**src/rtl/hazard_md_ctrl.sv**
```systemverilog
// Central stall/flush controller: Tuse/Tnew RAW hazard detection against the
// ID/EX and EX/MEM producers, mult/div busy sequencing and a stall counter.
module hazard_md_ctrl #(
    parameter int MULT_CYCLES = 5,
    parameter int DIV_CYCLES  = 10,
    parameter int CNT_W       = 4
) (
    input  logic        clk,
    input  logic        reset,
    input  logic [4:0]  rs_d,
    input  logic [4:0]  rt_d,
    input  logic        rs_read_d,
    input  logic        rt_read_d,
    input  logic [1:0]  rs_tuse_d,
    input  logic [1:0]  rt_tuse_d,
    input  logic [4:0]  a3_e,
    input  logic [1:0]  tnew_e,
    input  logic [4:0]  a3_m,
    input  logic [1:0]  tnew_m,
    input  logic        md_use_d,
    input  logic        md_start_e,
    input  logic        md_is_div_e,
    output logic        stall_f,
    output logic        stall_d,
    output logic        flush_e,
    output logic        md_busy,
    output logic [31:0] stall_count
);

    localparam logic [CNT_W-1:0] MULT_LOAD = CNT_W'(MULT_CYCLES);
    localparam logic [CNT_W-1:0] DIV_LOAD  = CNT_W'(DIV_CYCLES);

    logic [CNT_W-1:0] md_count;
    logic             stall_rs;
    logic             stall_rt;
    logic             stall_md;
    logic             stall;
    logic             md_load;

    assign md_busy = (md_count != '0);

    // NOTE: every output of an always_comb gets a default first so no path leaves it unassigned (no latch).
    always_comb begin
        stall_rs = 1'b0;
        stall_rt = 1'b0;
        if (rs_read_d && rs_d != 5'd0) begin
            if ((rs_d == a3_e && rs_tuse_d < tnew_e) || (rs_d == a3_m && rs_tuse_d < tnew_m))
                stall_rs = 1'b1;
        end
        if (rt_read_d && rt_d != 5'd0) begin
            if ((rt_d == a3_e && rt_tuse_d < tnew_e) || (rt_d == a3_m && rt_tuse_d < tnew_m))
                stall_rt = 1'b1;
        end
    end

    assign stall_md = md_use_d && (md_busy || md_start_e);
    assign stall    = !reset && (stall_rs || stall_rt || stall_md);
    assign stall_f  = stall;
    assign stall_d  = stall;
    assign flush_e  = stall;

    // A start is accepted when idle or on the final busy cycle, giving back-to-back ops no gap.
    assign md_load = md_start_e && (md_count <= CNT_W'(1));

    // NOTE: sequential state uses non-blocking assignments so all registers update from pre-edge values.
    always_ff @(posedge clk) begin
        if (reset) begin
            md_count <= '0;
        end else if (md_load) begin
            md_count <= md_is_div_e ? DIV_LOAD : MULT_LOAD;
        end else if (md_count != '0) begin
            md_count <= md_count - CNT_W'(1);
        end
    end

    always_ff @(posedge clk) begin
        if (reset) begin
            stall_count <= '0;
        end else if (stall && stall_count != 32'hFFFF_FFFF) begin
            stall_count <= stall_count + 32'd1;
        end
    end

endmodule

```
**config.mk**
```make
export PLATFORM = asap7
export DESIGN_NAME = hazard_md_ctrl
export DESIGN_NICKNAME = d
export VERILOG_FILES = /design/src/rtl/hazard_md_ctrl.sv
export SDC_FILE = /design/constraint.sdc
export NUM_CORES = 1
export LEC_CHECK = 0
export BUFFER_PORTS_ARGS = -buffer_cell BUFx3_ASAP7_75t_R
export CAP_MARGIN = 20
export CELL_PAD_IN_SITES_DETAIL_PLACEMENT = 1
export CELL_PAD_IN_SITES_GLOBAL_PLACEMENT = 1
export CORE_UTILIZATION = 45
export CORNER = BC
export DETAILED_ROUTE_END_ITERATION = 8
export PLACE_DENSITY_LB_ADDON = 0.1
export SETUP_SLACK_MARGIN = 10.0
export SYNTH_ARGS = -nofsm -noshare
export SYNTH_HDL_FRONTEND = slang
export SYNTH_SLANG_ARGS = --single-unit
```
**constraint.sdc**
```tcl
# times in ps, capacitances in fF
create_clock -name clk -period 619 [get_ports clk]
set_input_delay 154.75 -clock clk [delete_from_list [all_inputs] [get_ports clk]]
set_output_delay 154.75 -clock clk [all_outputs]
set_load 0.5 [all_outputs]
```
==> results.py, run 1 <==
metrics = {
    "clock_network": {
        "cts.reportedPaths.clkPinSlew_ps": 27,
        "cts_max_path_buffers": 2,
        "ctsRootBufferMaster": "BUFx2",
        "cts_buffers": 5,
        "htree_levels": 2,
        "cts_resized": 0,
        "clk_latency_ps": 39,
        "cts_setup_buffers": 0,
        "cts_sinks": 36,
        "tritoncts": "built",
        "hold_buffers": 0,
    },
    "sta": {
        "drv_slew": 0,
        "max_freq_ghz": 2.19,
        "hold_viol": 0,
        "tightest_slew_ps": 232,
        "whs_ps": 40.1,
        "timing.final.crit_share_pct": 73.7,
        "tns_ps": 0,
        "post-route-min-period_ps": 456,
        "rsz0062_at_grt": "no",
        "fin_skew_ps": 3.48,
        "slew_headroom_pct": 27.6,
        "finalWorstSetupSlack_ps": 163,
        "finalSetupViolCount": 0,
    },
    "synth": {
        "synth_nets": 329,
        "synth_cells": 294,
        "postSynthAreaPerCell_um2": 0.121,
        "synth-main-ff-cell": "DFFHQNx1",
        "synth-seq-cells": 36,
        "syn_area_um2": 35.5,
        "yosys_warnings": 1,
        "async_flop_share_pct": 0,
        "synth_cell_types": 34,
        "ys_seq_area_share_pct": 29.5,
    },
    "critical_path": {
        "required_ps": 464,
        "start_kind": "input pin",
        "path_max_fanout": 3,
        "critPathMaxStageDelay_ps": 25,
        "cp_num_buf_inv": 2,
        "cp_cell_sequence": "BUFx3 > XNOR2x2 > AND3x1 > AND5x1 > OA211x2 > AO221x1 > AND2x2 > BUFx3",
        "path_common_cell": "BUFx3",
        "critPathKind": "in -> out",
        "cpLargestDelayFamily": "simple AND/OR/NAND/NOR gates",
        "crit_arrival_ps": 301,
        "crit_path_end_kind": "output port",
        "slowest_stage": "AND5x1",
    },
    "route": {
        "vias": 2860,
        "wl_per_cell_um": 1.86,
        "m4_length_um": 65,
        "wl_m2_um": 305,
        "firstDrtPassIters": 4,
        "viasPerCell": 6.76,
        "drt_first_iter_violations": 65,
        "detail-route-antenna-nets": 0,
        "wl_m3_um": 386,
        "totalWireLength_um": 786,
        "drc_errors": 0,
    },
    "placement": {
        "gp_congestion": 0.551,
        "dp_slack_ps": 163,
        "place_area_um2": 42.4,
        "port_buffers": 70,
        "dpl.hpwl_um": 617,
    },
    "floorplan": {
        "dieArea_um2": 118,
        "die_y_um": 10.9,
        "initial_core_util_pct": 46.4,
        "rows": 32,
        "die_w_um": 10.9,
        "core_area_um2": 76.5,
        "io_pins": 71,
    },
    "run_status": {
        "outcome": "completed",
    },
    "final_layout": {
        "antenna_cells": 0,
        "mostFrequentLayoutCell": "BUFx3",
        "final_cell_mix": "72 x BUFx3, 48 x INVx1, 36 x DFFHQNx1",
        "final_area_um2": 43.3,
        "nets": 393,
        "syn2layout_area_growth_pct": 22.0,
        "layout-drive-gt1-share_pct": 40.4,
        "fill_cells": 593,
    },
    "power_and_ir_drop": {
        "power_density_nw_per_um2": 5700,
        "peakVddDrop_uv": 1370,
        "power.leakage_nw": 28.4,
    },
    "global_route": {
        "grt_pass1_wl_um": 1290,
        "grt_pass1_vias": 2840,
        "grt_max_degree": 33,
        "grt_usage_pct": 8.18,
        "grt-ovfl-total": 0,
    },
    "hold_path": {
        "hp-class": "reg -> reg",
    },
    "run": {
        "drv_cap": 0,
    },
}
worst register-to-register path: cells and delay by family, from the launching register on:
family	cells	stage delay, ps
and+or+nand+nor	4	135
AOI/OAI and AO/OA	2	124
DFF	1	55
path summary, 6_finish.rpt:
kind                                 from                      endpoint  slack [ps]  depth (start not counted)
max                               rs_d[1]                       stall_d         163                          8
min          stall_count[31]$_SDFFE_PP0P_  stall_count[31]$_SDFFE_PP0P_          40                          1
max reg2reg      md_count[1]$_SDFFE_PP0P_  stall_count[21]$_SDFFE_PP0P_         304                          6
min reg2reg  stall_count[31]$_SDFFE_PP0P_  stall_count[31]$_SDFFE_PP0P_          40                          1
final cells by class:
| class | instances | area (um^2) | share of cell area [%] |
|---|---|---|---|
| multi-input combinational | 195 | 21.6 | 49.8 |
| tap | 64 | 1.87 | 4.31 |
| clock buffer | 8 | 0.991 | 2.29 |
| timing repair buffer | 72 | 6.30 | 14.5 |
| sequential | 36 | 10.5 | 24.2 |
| inverter | 48 | 2.10 | 4.84 |
metal layers:
layer,global-route usage (%),share of wire [%],up-vias
M5,2.33,3.7,2
M6,0,0,0
M3,16.7,49,140
M2,17.1,39,1519
M4,3.58,8.3,39
M1,-,-,1160
M7,0,0,-
state kept, by name, summed over array words and instances, names as in the netlist:
| signal | count |
|---|---|
| md_count | 4 |
| stall_count | 32 |
cell families (layout without fill, tap and decap cells):
kind of cell	Yosys count	after routing	synth area share [%]
AOI/OAI and AO/OA	67	67	22.1
xor gates and xnor gates	19	19	8.58
adders and majority gates	1	1	0.369
buffers and inverters	63	128	9.68
DFF	36	36	29.5
and+or+nand+nor	108	108	29.7
synthesized netlist by cell type, types with 7 or more instances:
master / n / area [um^2]
OR3x1: 16 / 1.40
AND2x2: 8 / 0.700
XNOR2x2: 19 / 3.05
NOR2x1: 11 / 0.962
OR4x1: 13 / 1.33
OR2x2: 9 / 0.787
AOI21x1: 8 / 0.933
AND4x1: 7 / 0.714
OA21x2: 9 / 0.919
NAND2x1: 9 / 0.787
AND3x1: 16 / 1.40
AO21x1: 18 / 1.57
OA211x2: 12 / 1.40
BUFx2: 11 / 0.802
DFFHQNx1: 36 / 10.5
INVx1: 48 / 2.10
through the flow:
stage	util (%)	power [W]	cells
finish	56.7	0.000247	423
detailed placement	55.4	0.000181	415
global route	56.7	0.000254	423
floorplan	-	0.000165	294
CTS	56.7	0.000248	423
global placement	55.4	0.000180	415
report_power, final:
part | total [W] | switching [W] | internal [W]
clock | 0.0000699 | 0.0000316 | 0.0000382
combinational | 0.0000753 | 0.0000383 | 0.0000369
sequential | 0.000102 | 0.00000703 | 0.0000950
total | 0.000247 | 0.0000770 | 0.000170
No activity file was read; power rests on OpenSTA's default activity.
==> inputs of run 2 (changes only) <==
- CORE_UTILIZATION: 45 -> 41
- clock period: 619 -> 420 ps (I/O delays scaled with it)
==> run 2 against run 1 <==
  * Design area down 0.37%
  * Clock-buffer cell count stayed put
  * Register-to-register slack lost 170 ps
  * Largest power group unchanged
  * Routed wire length increased by 3.1%
  * Utilization fell by 5.7 points
  * Sequential share of layout area grew 0.090 points
  * First-iteration DRC count decreased by 25%
  * Setup slack worse by 100 ps
  * Sequential cell count unchanged
==> results.py, run 2 (synthesized netlist as in run 1, its figures left out) <==
metrics = {
    "run": {
        "drv_cap": 0,
    },
    "critical_path": {
        "start_kind": "input pin",
        "required_ps": 315,
        "critPathCapture": "stall_f",
        "cp-startpoint": "rs_d[1]",
        "r2r_setup_slack_ps": 130,
        "ff2ff_path_depth": 7,
        "crit_path_end_kind": "output port",
        "timing.rr.start": "stall_count[2]$_SDFFE_PP0P_",
        "critPathKind": "in -> out",
        "path_max_fanout": 3,
        "crit_arrival_ps": 252,
        "timing.rr.end": "stall_count[20]$_SDFFE_PP0P_",
    },
    "placement": {
        "place_area_um2": 42.6,
        "dp_slack_ps": 63.7,
        "port_buffers": 70,
        "gp_congestion": 0.525,
        "dpl.hpwl_um": 635,
    },
    "final_layout": {
        "regMostFlops": "stall_count",
        "largest_reg_flops": 32,
        "finish.utilization_pct": 50.9,
        "nets": 394,
        "final_area_um2": 43.2,
        "top_regs": "stall_count x32, md_count x4",
        "syn2layout_area_growth_pct": 21.5,
        "final_cell_mix": "73 x BUFx3, 48 x INVx1, 36 x DFFHQNx1",
        "mostFrequentLayoutCell": "BUFx3",
        "layout-drive-gt1-share_pct": 40.6,
        "antenna_cells": 0,
    },
    "sta": {
        "finalSetupViolCount": 0,
        "fin_skew_ps": 3.41,
        "drv_slew": 0,
        "timing.final.crit_share_pct": 84.9,
        "hold_viol": 0,
        "max_freq_ghz": 2.80,
        "tightest_slew_ps": 80.7,
        "post-route-min-period_ps": 357,
        "rsz0062_at_grt": "no",
        "finalWorstSetupSlack_ps": 63.3,
        "tns_ps": 0,
        "slew_headroom_pct": 74.8,
    },
    "floorplan": {
        "die_w_um": 11.3,
        "initial_core_util_pct": 41.9,
        "core_area_um2": 84.8,
        "rows": 34,
        "io_pins": 71,
        "die_y_um": 11.3,
        "dieArea_um2": 128,
    },
    "clock_network": {
        "ctsRootBufferMaster": "BUFx2",
        "clk_latency_ps": 39,
        "cts.reportedPaths.clkPinSlew_ps": 25,
        "hold_buffers": 0,
        "htree_levels": 2,
        "tritoncts": "built",
        "cts_max_path_buffers": 2,
        "cts_setup_buffers": 0,
        "cts_buffers": 5,
        "cts_sinks": 36,
        "cts_resized": 0,
    },
    "route": {
        "vias": 2896,
        "wl_per_cell_um": 1.89,
        "m4_length_um": 68,
        "wl_m3_um": 362,
        "totalWireLength_um": 810,
        "wl_m2_um": 333,
        "drc_errors": 0,
        "viasPerCell": 6.77,
        "drt_first_iter_violations": 49,
        "firstDrtPassIters": 3,
        "detail-route-antenna-nets": 0,
    },
    "power_and_ir_drop": {
        "power_density_nw_per_um2": 7730,
        "p_switching_w": 0.000111,
        "peakVddDrop_uv": 2230,
        "swShare_pct": 33.1,
        "p_comb_share_pct": 33.7,
        "power.leakage_nw": 28.1,
        "total_power_w": 0.000334,
        "p_clk_share_pct": 21.4,
        "p_seq_share_pct": 44.9,
        "intPower_w": 0.000223,
    },
    "global_route": {
        "grt_usage_pct": 8.13,
        "grt_pass1_vias": 2943,
        "grt_pass1_wl_um": 1320,
        "grt-ovfl-total": 0,
        "grt_max_degree": 33,
    },
    "hold_path": {
        "hp-class": "reg -> reg",
    },
    "run_status": {
        "outcome": "completed",
    },
}
-- run 2: per-stage QoR --
step / hold slack (ps) / instances
3_3_place_gp: 39.8 / 420
6_report: 40.5 / 428
3_5_place_dp: 39.8 / 420
4_1_cts: 40.6 / 428
5_1_grt: 42.2 / 428
2_1_floorplan: 37.2 / 294
-- run 2: area by class of cell --
cell class | count | area [um^2]
clock buffer | 8 | 0.627
fill | 615 | 41.6
inverter | 48 | 2.10
multi-input combinational | 195 | 21.6
sequential | 36 | 10.5
tap | 68 | 1.98
timing repair buffer | 73 | 6.39
-- run 2: how the worst min path moves through the flow --
| stage | start | end | cells past startpoint |
|---|---|---|---|
| after floorplan | stall_count[31]$_SDFFE_PP0P_ | stall_count[31]$_SDFFE_PP0P_ | 1 |
| after global placement | stall_count[10]$_SDFFE_PP0P_ | stall_count[10]$_SDFFE_PP0P_ | 1 |
| after detailed placement | stall_count[31]$_SDFFE_PP0P_ | stall_count[31]$_SDFFE_PP0P_ | 1 |
| after CTS | stall_count[31]$_SDFFE_PP0P_ | stall_count[31]$_SDFFE_PP0P_ | 1 |
| after global routing | stall_count[11]$_SDFFE_PP0P_ | stall_count[11]$_SDFFE_PP0P_ | 1 |
| final | stall_count[31]$_SDFFE_PP0P_ | stall_count[31]$_SDFFE_PP0P_ | 1 |
-- run 2: per-layer routing --
metal / part of all wire, % / GRT usage, %
M6: 0 / 0
M5: 5.8 / 3.43
M3: 45 / 15.2
M7: 0 / 0
M2: 41 / 18.3
M4: 8.4 / 3.08
-- run 2: critical path, cell delays in order --
cell and delay [ps]:
BUFx3 12, XNOR2x2 21, AND3x1 17, AND5x1 25
OA211x2 21, AO221x1 18, AND2x2 19, BUFx3 13
-- run 2: power groups by stage --
stage	clock network [W]	logic (W)	registers (W)
floorplan	0	0.0000883	0.000154
detailed placement	0	0.000113	0.000155
global placement	0	0.000112	0.000155
finish	0.0000716	0.000113	0.000150
CTS	0.0000729	0.000113	0.000150
global route	0.0000767	0.000118	0.000151
==> inputs of run 3 (changes only) <==
- clock period: 420 -> 350 ps (I/O delays scaled with it)
==> run 3 against run 2 <==
  * Design area up 0.27%
  * Via count up 1.5%
  * Clock-buffer cell count down 1
  * Sequential power up 20%
  * Die area unchanged
  * Critical path depth unchanged
  * Highest routed layer unchanged
==> results.py, run 3 (synthesized netlist as in run 1, its figures left out) <==
metrics = {
    "power_and_ir_drop": {
        "power_density_nw_per_um2": 9270,
        "power.leakage_nw": 28.3,
        "peakVddDrop_uv": 1990,
    },
    "final_layout": {
        "finish.utilization_pct": 51.1,
        "largest_reg_flops": 32,
        "seq_area_um2": 10.5,
        "layout-drive-gt1-share_pct": 40.6,
        "top_regs": "stall_count x32, md_count x4",
        "final_area_um2": 43.3,
        "nets": 395,
        "final_cell_mix": "73 x BUFx3, 48 x INVx1, 36 x DFFHQNx1",
        "mostFrequentLayoutCell": "BUFx3",
        "multi_input_area_um2": 21.6,
        "syn2layout_area_growth_pct": 21.9,
        "antenna_cells": 0,
        "fill_cells": 632,
        "regMostFlops": "stall_count",
    },
    "hold_path": {
        "hp-class": "reg -> reg",
        "hold_depth": 1,
        "min_to": "stall_count[31]$_SDFFE_PP0P_",
        "worstHoldStart": "stall_count[31]$_SDFFE_PP0P_",
    },
    "sta": {
        "fin_skew_ps": 3.35,
        "rsz0062_at_grt": "no",
        "post-route-min-period_ps": 323,
        "slew_headroom_pct": 69.9,
        "tns_ps": 0,
        "timing.final.crit_share_pct": 92.3,
        "max_freq_ghz": 3.09,
        "tightest_slew_ps": 96.4,
        "drv_slew": 0,
        "finalWorstSetupSlack_ps": 26.9,
        "finalSetupViolCount": 0,
        "hold_viol": 0,
    },
    "route": {
        "vias": 2938,
        "wl_per_cell_um": 1.89,
        "drt_first_iter_violations": 64,
        "firstDrtPassIters": 3,
        "drc_errors": 0,
        "totalWireLength_um": 808,
        "detail-route-antenna-nets": 0,
        "viasPerCell": 6.86,
    },
    "placement": {
        "dp_slack_ps": 26.9,
        "gp_congestion": 0.533,
        "dpl.hpwl_um": 635,
        "place_area_um2": 42.7,
        "port_buffers": 70,
    },
    "clock_network": {
        "clk_latency_ps": 38,
        "cts_sinks": 36,
        "hold_buffers": 0,
        "cts.reportedPaths.clkPinSlew_ps": 25,
        "cts_buffers": 5,
        "htree_levels": 2,
        "cts_max_path_buffers": 2,
        "tritoncts": "built",
        "cts_setup_buffers": 0,
        "cts_resized": 0,
        "ctsRootBufferMaster": "BUFx2",
    },
    "critical_path": {
        "r2r_setup_slack_ps": 70,
        "timing.rr.end": "stall_count[24]$_SDFFE_PP0P_",
        "cp-startpoint": "rs_d[1]",
        "required_ps": 263,
        "critPathKind": "in -> out",
        "ff2ff_path_depth": 7,
        "path_max_fanout": 3,
        "crit_arrival_ps": 236,
        "start_kind": "input pin",
        "crit_path_end_kind": "output port",
        "timing.rr.start": "stall_count[2]$_SDFFE_PP0P_",
    },
    "global_route": {
        "grt.m2_usage_pct": 18.6,
        "grt_pass1_vias": 3004,
        "m4_usage_pct": 3.15,
        "grt_usage_pct": 8.11,
        "use_m3_pct": 15.0,
        "grt_max_degree": 33,
        "gr-max-usage-layer": "M2",
        "grt-ovfl-total": 0,
        "grt_pass1_wl_um": 1330,
    },
    "floorplan": {
        "die_w_um": 11.3,
        "core_area_um2": 84.8,
        "initial_core_util_pct": 41.9,
        "rows": 34,
        "io_pins": 71,
        "die_y_um": 11.3,
        "dieArea_um2": 128,
    },
    "run": {
        "drv_cap": 0,
    },
    "run_status": {
        "outcome": "completed",
    },
}
[run 3: cell types whose count changed in the layout (fill, tap and decap cells not counted)]
cell / change
BUFx2: -2
BUFx4f: +1
BUFx6f: +1
[run 3: worst max path at each step]
stage / to / slack [ps] / cells past startpoint
floorplan: stall_d / 14 / 8
global placement: stall_f / 28 / 8
detailed placement: stall_d / 27 / 8
CTS: stall_d / 26 / 8
global route: stall_d / 23 / 8
finish: stall_d / 27 / 8
[run 3: power by group]
part           switching (W)  leakage, nW  internal (W)
clock network      0.0000520        0.391     0.0000330
registers          0.0000119         5.92      0.000168
logic              0.0000685         22.0     0.0000679
total               0.000132         28.3      0.000269
[run 3: area by class of cell]
class	count	share of cell area [%]
sequential	36	24.2
timing repair buffer	74	15.1
tap	68	4.58
clock buffer	7	1.38
inverter	48	4.85
multi-input combinational	195	49.9
[run 3: stage by stage]
step | hold WS, ps | cells | power [W]
2_1_floorplan | 37.2 | 294 | 0.000292
3_3_place_gp | 39.1 | 421 | 0.000323
3_5_place_dp | 39.3 | 421 | 0.000324
4_1_cts | 40.1 | 428 | 0.000404
5_1_grt | 42.0 | 428 | 0.000414
6_report | 40.1 | 428 | 0.000401
[run 3: critical path, stage by stage]
cell and delay [ps]:
BUFx3 12, XNOR2x2 21, AND3x1 17, AND5x1 26, OA211x2 21, AO221x1 19, AND2x2 19, BUFx3 13
[run 3: routing by layer]
metal / part of all wire (%) / wire length [um]
M4: 9.0 / 73
M6: 0 / 0
M5: 5.3 / 43
M7: 0 / 0
M2: 40 / 326
M3: 45 / 365
